[src/rtl/mem_access_ctrl.sv]
// Purpose : MEM-stage controller; one word-bus access per CPU request, with load extraction and extension.
// Latency : minimum 3 cycles per access (IDLE -> BUS -> DONE); done/rdata are valid in the DONE cycle.
// Backpr. : stall holds the pipeline from the request cycle until bus_ack or timeout; misaligned requests never stall.
//
// Ports:
//   clk, rst                 clock (rising edge) and synchronous active-high reset
//   mreq, mwr, mop, addr,    CPU request; held stable by the CPU while stall=1
//   wdata
//   stall                    combinational pipeline freeze
//   rdata, done              extended load result and one-cycle completion pulse
//   adel, ades, berr         load/store misalignment and bus-timeout pulses
//   bus_req .. bus_wdata     registered word-bus request (level until ack/timeout)
//   bus_ack, bus_rdata       one-cycle acknowledge and read word from memory

module mem_access_ctrl #(
   parameter int TMO_W   = 4,
   parameter int TMO_MAX = 15
) (
   input  logic        clk,
   input  logic        rst,
   input  logic        mreq,
   input  logic        mwr,
   input  logic [2:0]  mop,
   input  logic [31:0] addr,
   input  logic [31:0] wdata,
   output logic        stall,
   output logic [31:0] rdata,
   output logic        done,
   output logic        adel,
   output logic        ades,
   output logic        berr,
   output logic        bus_req,
   output logic        bus_we,
   output logic [31:0] bus_addr,
   output logic [3:0]  bus_be,
   output logic [31:0] bus_wdata,
   input  logic        bus_ack,
   input  logic [31:0] bus_rdata
);

   typedef enum logic [1:0] {
      S_IDLE = 2'd0,
      S_BUS  = 2'd1,
      S_DONE = 2'd2
   } state_t;

   typedef enum logic [1:0] {
      SZ_WORD = 2'd0,
      SZ_HALF = 2'd1,
      SZ_BYTE = 2'd2
   } size_t;

   localparam logic [TMO_W-1:0] TMO_LAST = TMO_W'(TMO_MAX - 1);

   state_t           state;
   logic [TMO_W-1:0] tmo_cnt;
   logic [1:0]       a_q;
   logic [2:0]       mop_q;
   logic             mwr_q;

   // Request decode on the live CPU inputs.
   size_t       req_size;
   logic        op_valid;
   logic        misal;
   logic [3:0]  req_be;
   logic [31:0] req_wdata;

   always_comb begin
      req_size = SZ_WORD;
      op_valid = 1'b1;
      if (mwr) begin
         case (mop)
            3'b000:  req_size = SZ_WORD;
            3'b001:  req_size = SZ_HALF;
            3'b011:  req_size = SZ_BYTE;
            default: op_valid = 1'b0;
         endcase
      end else begin
         case (mop)
            3'b000:  req_size = SZ_WORD;
            3'b001,
            3'b010:  req_size = SZ_HALF;
            3'b011,
            3'b100:  req_size = SZ_BYTE;
            default: op_valid = 1'b0;
         endcase
      end
   end

   // An invalid opcode is reported through the same exception path as misalignment.
   always_comb begin
      misal = !op_valid;
      if (req_size == SZ_WORD && addr[1:0] != 2'b00)
         misal = 1'b1;
      if (req_size == SZ_HALF && addr[0])
         misal = 1'b1;
   end

   // Little-endian lane enables; loads use the same enables as stores.
   always_comb begin
      req_be = 4'b1111;
      case (req_size)
         SZ_HALF: req_be = addr[1] ? 4'b1100 : 4'b0011;
         SZ_BYTE: begin
            case (addr[1:0])
               2'b00:   req_be = 4'b0001;
               2'b01:   req_be = 4'b0010;
               2'b10:   req_be = 4'b0100;
               default: req_be = 4'b1000;
            endcase
         end
         default: req_be = 4'b1111;
      endcase
   end

   // Store data is replicated across all lanes so memory only needs the enables.
   always_comb begin
      case (req_size)
         SZ_HALF: req_wdata = {2{wdata[15:0]}};
         SZ_BYTE: req_wdata = {4{wdata[7:0]}};
         default: req_wdata = wdata;
      endcase
   end

   // Load extraction from the acknowledged word, using the latched offset and opcode.
   logic [15:0] ld_half;
   logic [7:0]  ld_byte;
   logic [31:0] ld_result;

   always_comb begin
      ld_half = a_q[1] ? bus_rdata[31:16] : bus_rdata[15:0];
      ld_byte = a_q[0] ? ld_half[15:8] : ld_half[7:0];
      case (mop_q)
         3'b001:  ld_result = {16'h0000, ld_half};
         3'b010:  ld_result = {{16{ld_half[15]}}, ld_half};
         3'b011:  ld_result = {24'h000000, ld_byte};
         3'b100:  ld_result = {{24{ld_byte[7]}}, ld_byte};
         default: ld_result = bus_rdata;
      endcase
   end

   // Stall is combinational so the pipeline freezes in the very cycle the request is seen.
   always_comb begin
      stall = 1'b0;
      if (state == S_BUS)
         stall = 1'b1;
      else if (state == S_IDLE && mreq && !misal)
         stall = 1'b1;
   end

   always_ff @(posedge clk) begin
      if (rst) begin
         state     <= S_IDLE;
         tmo_cnt   <= '0;
         a_q       <= 2'b00;
         mop_q     <= 3'b000;
         mwr_q     <= 1'b0;
         rdata     <= 32'h0;
         done      <= 1'b0;
         adel      <= 1'b0;
         ades      <= 1'b0;
         berr      <= 1'b0;
         bus_req   <= 1'b0;
         bus_we    <= 1'b0;
         bus_addr  <= 32'h0;
         bus_be    <= 4'b0000;
         bus_wdata <= 32'h0;
      end else begin
         // Pulses default low; set only on the edge that enters the reporting cycle.
         done <= 1'b0;
         adel <= 1'b0;
         ades <= 1'b0;
         berr <= 1'b0;

         case (state)
            S_IDLE: begin
               if (mreq) begin
                  if (misal) begin
                     adel <= !mwr;
                     ades <= mwr;
                  end else begin
                     a_q       <= addr[1:0];
                     mop_q     <= mop;
                     mwr_q     <= mwr;
                     bus_req   <= 1'b1;
                     bus_we    <= mwr;
                     bus_addr  <= {addr[31:2], 2'b00};
                     bus_be    <= req_be;
                     bus_wdata <= req_wdata;
                     tmo_cnt   <= '0;
                     state     <= S_BUS;
                  end
               end
            end

            S_BUS: begin
               tmo_cnt <= tmo_cnt + 1'b1;
               // Ack is checked first so an ack on the final allowed cycle still completes normally.
               if (bus_ack) begin
                  bus_req <= 1'b0;
                  bus_we  <= 1'b0;
                  if (!mwr_q)
                     rdata <= ld_result;
                  done    <= 1'b1;
                  state   <= S_DONE;
               end else if (tmo_cnt == TMO_LAST) begin
                  bus_req <= 1'b0;
                  bus_we  <= 1'b0;
                  berr    <= 1'b1;
                  rdata   <= 32'h0;
                  done    <= 1'b1;
                  state   <= S_DONE;
               end
            end

            S_DONE: begin
               // The CPU inputs still show the finished request here; they are ignored.
               state <= S_IDLE;
            end

            default: begin
               state <= S_IDLE;
            end
         endcase
      end
   end

endmodule

[config.mk]
export PLATFORM = asap7
export DESIGN_NAME = mem_access_ctrl
export DESIGN_NICKNAME = d
export VERILOG_FILES = /design/src/rtl/mem_access_ctrl.sv
export SDC_FILE = /design/constraint.sdc
export NUM_CORES = 1
export LEC_CHECK = 0
export ABC_CLOCK_PERIOD_IN_PS = 290
export CELL_PAD_IN_SITES_DETAIL_PLACEMENT = 2
export CELL_PAD_IN_SITES_GLOBAL_PLACEMENT = 2
export CORE_UTILIZATION = 39
export CORNER = BC
export DETAILED_ROUTE_END_ITERATION = 6
export DONT_BUFFER_PORTS = 1
export HOLD_SLACK_MARGIN = 8.0
export PLACE_DENSITY_LB_ADDON = 0.1
export SLEW_MARGIN = 20
export SYNTH_ARGS = -nofsm -noshare
export SYNTH_HDL_FRONTEND = slang
export SYNTH_SLANG_ARGS = --single-unit
[constraint.sdc]
# times in ps, capacitances in fF
create_clock -name clk -period 290 [get_ports clk]
set_clock_uncertainty 20 [all_clocks]
set_input_delay 14.5 -clock clk [delete_from_list [all_inputs] [get_ports clk]]
set_output_delay 14.5 -clock clk [all_outputs]
set_load 2 [all_outputs]
==> results.md, run 1 <==
* Worst EP required at 321 ps
* Hold slack at -35.31 ps
* Crit path cell chain: BUFx2 -> BUFx2 -> BUFx2 -> BUFx2 -> BUFx2 -> INVx2 -> AND4x1 -> AO221x2 -> NAND2x2 -> BUFx3 -> OA211x2 -> BUFx2 -> BUFx2 -> BUFx2
* First-pass GRT wire length at 4.008 mm
* Vias/cell at 7.324
* PwrDens at 16,930 nW/um^2
* DR pass1 iterations at 4
* Die ar. at 289.5 sq um
* Dpl cells at 778
* CTS tree: built
* Crit path max-delay family: buffers and inverters
* Placer Congestion at 0.5550
* Die W at 17.02 um
* Worst-path clk slew at 13 ps
* Syn Std Cell Area at 87.95 sq um
* Via count at 8,584
* Rel. slew slack at 64.00%
* Die height at 17.02 um
* Total grt overflow at 0
* Main synth FF type: DFFHQNx1
* Critical path's slowest cell: AO221x2
* CP max stage delay at 52 ps
* Largest net degree at the start of global routing at 46
* Peak Freq at 3498 MHz
* Worst Setup End Kind: flop
* Worst Path Buf+Inv at 10
* Nets at 1,153
* Initial Utilization at 39.59%
* IO Pins at 211
* Post-DP HPWL at 1.780 mm
* Post-Route WL at 3.476 mm
* Synth Instances at 709
* Share of cells above drive strength 1 at 51.60%
* Status: complete, but fails checks
* Synth Register Bits at 116
* Post-synth ARST share at 0%
* Clock Sink Count at 116
* Slew @ Worst Pin at 115.2 ps
* Htree depth at 4
* Top cell type's share of synthesized area at 38.46%
* Core ar. at 222.1 sq um
* Crit Path Max Fanout at 45
* Final ANT Viol Nets at 0
* Critical Path Source Type: input pin
* DR WL/cell at 2.966 um
* Area Growth Syn to Fin at 36.84%
* Min Tclk post-route at 285.9 ps
* Endpoints failing hold at 68
* Synth warn at 1
* Drt drc at 0
* Cell Rows at 55
* Worst-Skew Late Latency at 62 ps
* Max-slew violation count at 0
* Final worst path period share at 98.58%
* Clk root buf: BUFx4
* RSZ-0062 raised after global routing: no
* LEAKAGE at 77.34 nW
* Antenna cells at 0
* Crit path DAT at 317 ps
* Leading area contributor after synthesis: DFFHQNx1
* Non-filler cells, final at 1,172
* Syn avg cell area at 0.1240 sq um
* Critical path class: input pin to flop
* Sequential area share after synthesis at 38.46%
* Vias in the first global route at 7,341
* Synth top cells by count: INVx1, DFFHQNx1, AO21x1
* MaxCap Viol Count at 0
* Peak VDD IR at 5.363 mV
* Worst Hold Class: input pin to flop
* Tot GR Track Use at 11.07%
* Final Setup Violations at 0
* Post-synthesis cell type count at 41
* Setup TNS at 0 ps
* Num CTS Buffers at 17
* Clk buf depth at 2
* Failing checks: negative hold slack
* Most used cell, CP: BUFx2
* Number of buffers added on ports at 0
* Cell with the most instances after synthesis: INVx1
* Iter 0 DRT Violations at 190
* Top post-synthesis cells by area: DFFHQNx1, AO21x1, OA211x2, INVx1, AND3x1
kinds of logic after synthesis:
group	share of synthesized area [%]
adders and majority gates	0.1492
AOI/OAI and AO/OA	35.53
and+or+nand+nor	13.03
buffers and inverters	12.42
xor gates and xnor gates	0.3647
DFF	38.46
other	0.04973
report_power, final:
| group | total (mW) | internal [mW] | leakage, nW | switching [mW] |
|---|---|---|---|---|
| clock network | 0.878 | 0.562 | 6.01 | 0.316 |
| logic | 0.483 | 0.243 | 52.3 | 0.240 |
| registers | 0.676 | 0.657 | 19.0 | 0.0182 |
| total | 2.04 | 1.46 | 77.3 | 0.574 |
registers in the layout, indices dropped and copies added, names as in the netlist, 2 cells and up:
| signal | cells |
|---|---|
| bus_wdata | 32 |
| rdata | 32 |
| bus_addr | 30 |
| bus_be | 4 |
| tmo_cnt | 4 |
| mop_q | 3 |
| a_q | 2 |
| state | 2 |
layout make-up:
class / instances / area [sq um]
tap: 110 / 3.208
inverter: 126 / 5.555
timing repair buffer: 378 / 27.96
clock buffer: 24 / 5.497
sequential: 116 / 33.83
clock inverter: 8 / 1.035
fill: 1629 / 101.8
tie: 2 / 0.08748
multi-input combinational: 408 / 43.17
worst min-delay path, stage by stage:
cell and delay [ps]:
BUFx2 14, AO221x1 20, BUFx2 14
metal layers:
metal / wire length (um) / GRT usage [%] / vias to the layer above
M7: 0 / 0 / -
M6: 0 / 0 / 0
M5: 143 / 3.150 / 4
M4: 324 / 6.342 / 140
M3: 1829 / 23.19 / 563
M2: 1179 / 21.36 / 4732
M1: - / - / 3145
metrics by stage:
step | area (sq um) | hold WS (ps) | setup slack, ps | power, mW | util (%)
floorplan | 87.99 | -9.101 | 70.69 | 0.9910 | -
global placement | 87.42 | -7.174 | 57.90 | 0.9997 | 39.36
detailed placement | 87.42 | -6.813 | 52.68 | 1.005 | 39.36
CTS | 106.1 | -52.08 | 21.80 | 1.923 | 47.75
global route | 120.3 | -37.08 | 2.484 | 2.074 | 54.18
finish | 120.3 | -35.31 | 4.122 | 2.037 | 54.18
cell usage in the layout, fill, tap and decap left out, types with 15 or more instances in the layout:
master and instances:
AND2x2 15, AND3x1 33, AO21x1 113, BUFx10 16, BUFx2 362, DFFHQNx1 116
INVx1 123, NAND2x1 24, OA211x2 81, OA21x2 18, OAI22x1 17
timing repair:
action                    4_1_cts  5_1_grt
setup buffers                   0        0
gates resized for setup         0        0
hold endpoints to repair      116       99
hold buffers                  166      196
path summary, 6_finish.rpt:
check,startpoint,cells past startpoint,slack (ps),end
max,mwr,14,4,bus_addr[13]$_SDFFE_PP0P_
min,bus_rdata[19],3,-35,rdata[3]$_SDFFE_PP0P_
max reg2reg,mop_q[2]$_SDFFE_PP0P_,9,13,rdata[26]$_SDFFE_PP0P_
min reg2reg,rdata[18]$_SDFFE_PP0P_,1,17,rdata[18]$_SDFFE_PP0P_
Note: power is estimated with default switching activity, not from simulation.
==> run 2, diff against run 1 <==
HOLD_SLACK_MARGIN = not set   (was 8.0)
==> run 2 against run 1 <==
  * The run still ends with negative hold slack unresolved
  * Cell count unchanged
  * Flip-flop and latch count unchanged
  * First-iteration DRC count down 19%
  * Critical path type unchanged
  * Critical endpoint is now bus_addr[28]$_SDFFE_PP0P_
  * Largest power group unchanged
==> results.md, run 2 (same netlist as run 1, synthesis figures left out) <==
* Status: complete, but fails checks
* Failing checks: negative hold slack
* P_int at 1.463 mW
* Worst setup path startpoint: mwr
* Final ANT Viol Nets at 0
* Min Tclk post-route at 280.8 ps
* Critical Path Source Type: input pin
* Vias/cell at 7.291
* Iter 0 DRT Violations at 153
* DR WL/cell at 2.983 um
* Cell Rows at 55
* MaxCap Viol Count at 0
* Clock Sink Count at 116
* Worst r2r src: mop_q[2]$_SDFFE_PP0P_
* Core ar. at 222.1 sq um
* Nets at 1,153
* Clk root buf: BUFx4
* R2R Setup Slk at 13 ps
* Slew @ Worst Pin at 114.0 ps
* Worst R2R Path Depth at 9
* Post-Route WL at 3.496 mm
* Hold slack at -36.04 ps
* Setup TNS at 0 ps
* Crit Path Max Fanout at 45
* Placer Congestion at 0.5550
* Htree depth at 4
* Die ar. at 289.5 sq um
* Die W at 17.02 um
* Switching fraction of total power at 28.25%
* Number of buffers added on ports at 0
* First-pass GRT wire length at 4.011 mm
* Clk buf depth at 2
* Number of fill cells at 1,632
* Die height at 17.02 um
* Total power at 2.039 mW
* Vias in the first global route at 7,327
* Total grt overflow at 0
* Antenna cells at 0
* Tot GR Track Use at 11.10%
* Largest net degree at the start of global routing at 46
* LEAKAGE at 77.24 nW
* Critical path class: input pin to flop
* Worst setup path endpoint: bus_addr[28]$_SDFFE_PP0P_
* Final worst path period share at 96.83%
* Peak Freq at 3561 MHz
* Post-DP HPWL at 1.780 mm
* Most common cell after layout, fill and taps aside: BUFx2
* Setup repair bufs after CTS at 0
* Num CTS Buffers at 17
* Worst EP required at 321 ps
* Top flop regs: bus_wdata x32, rdata x32, bus_addr x30
* Max-slew violation count at 0
* Worst-Skew Late Latency at 63 ps
* DR pass1 iterations at 4
* Clock network power share at 43.2%
* Logic gate share of total power at 23.7%
* Highest-count cells in the layout ignoring fill and taps: BUFx2, INVx1, DFFHQNx1
* Initial Utilization at 39.59%
* Worst reg2reg path endpoint: rdata[9]$_SDFFE_PP0P_
* Area Growth Syn to Fin at 36.84%
* Net switching power figure at 0.5760 mW
* PwrDens at 16,940 nW/um^2
* Worst Hold Class: input pin to flop
* Rel. slew slack at 64.37%
* Share of cells above drive strength 1 at 51.60%
* Endpoints failing hold at 62
* Drt drc at 0
* Dpl ws at 52.68 ps
* Worst Setup End Kind: flop
* Worst-path clk slew at 13 ps
* Crit path DAT at 312 ps
* IO Pins at 211
* Final worst slack at 9.196 ps
* Register share of total power at 33.1%
* CTS tree: built
* Final Setup Violations at 0
* RSZ-0062 raised after global routing: no
* Resized Gates After CTS at 0
* CTS Hold Buffers Added at 166
* Peak VDD IR at 5.434 mV
* Via count at 8,545
[run 2: cell counts in the layout (fill, tap and decap cells not counted)]
Identical to the previous run, type by type.
[run 2: worst min path at each step]
stage | end | slack [ps] | cells after the start | start
2_1_floorplan | adel$_SDFF_PP0_ | -9 | 1 | mwr
3_3_place_gp | adel$_SDFF_PP0_ | -7 | 1 | mwr
3_5_place_dp | adel$_SDFF_PP0_ | -7 | 1 | mwr
4_1_cts | rdata[26]$_SDFFE_PP0P_ | -48 | 3 | bus_rdata[26]
5_1_grt | rdata[3]$_SDFFE_PP0P_ | -38 | 3 | bus_rdata[19]
6_report | rdata[3]$_SDFFE_PP0P_ | -36 | 3 | bus_rdata[19]
[run 2: area by class of cell]
| type | instances | area, sq um | share of cell area (%) |
|---|---|---|---|
| Inverter | 126 | 5.555 | 4.616 |
| Clock inverter | 8 | 1.035 | 0.8602 |
| Tap cell | 110 | 3.208 | 2.665 |
| Timing Repair Buffer | 378 | 27.96 | 23.24 |
| Tie cell | 2 | 0.08748 | 0.07269 |
| Clock buffer | 24 | 5.497 | 4.567 |
| Sequential cell | 116 | 33.83 | 28.11 |
| Multi-Input combinational cell | 408 | 43.17 | 35.87 |
[run 2: critical path: stages]
cell	delay (ps)
BUFx2	10
BUFx2	12
BUFx2	12
BUFx2	12
BUFx2	18
INVx2	10
AND4x1	16
AO221x2	52
NAND2x2	20
BUFx3	40
OA211x2	33
BUFx2	13
BUFx2	12
BUFx2	12
[run 2: power groups by stage]
stage | sequential (mW) | combinational [mW] | clock [mW]
floorplan | 0.689 | 0.302 | 0
global placement | 0.690 | 0.309 | 0
detailed placement | 0.691 | 0.314 | 0
CTS | 0.673 | 0.378 | 0.872
global route | 0.677 | 0.500 | 0.899
finish | 0.676 | 0.483 | 0.880
[run 2: metal layers]
layer	part of all wire [%]	vias up	wire length, um	GRT usage [%]
M5	4.2	0	146	3.164
M7	0	-	0	0
M4	10	155	350	6.259
M1	-	3145	-	-
M2	34	4644	1172	21.36
M6	0	0	0	0
M3	52	601	1826	23.37
[run 2: stage by stage]
| step | area [sq um] | hold slack, ps | cells | util, % |
|---|---|---|---|---|
| 4_1_cts | 106.1 | -48.48 | 976 | 47.75 |
| 6_report | 120.3 | -36.04 | 1172 | 54.18 |
| 3_5_place_dp | 87.42 | -6.813 | 778 | 39.36 |
| 3_3_place_gp | 87.42 | -7.174 | 778 | 39.36 |
| 2_1_floorplan | 87.99 | -9.101 | 710 | - |
| 5_1_grt | 120.3 | -38.42 | 1172 | 54.18 |
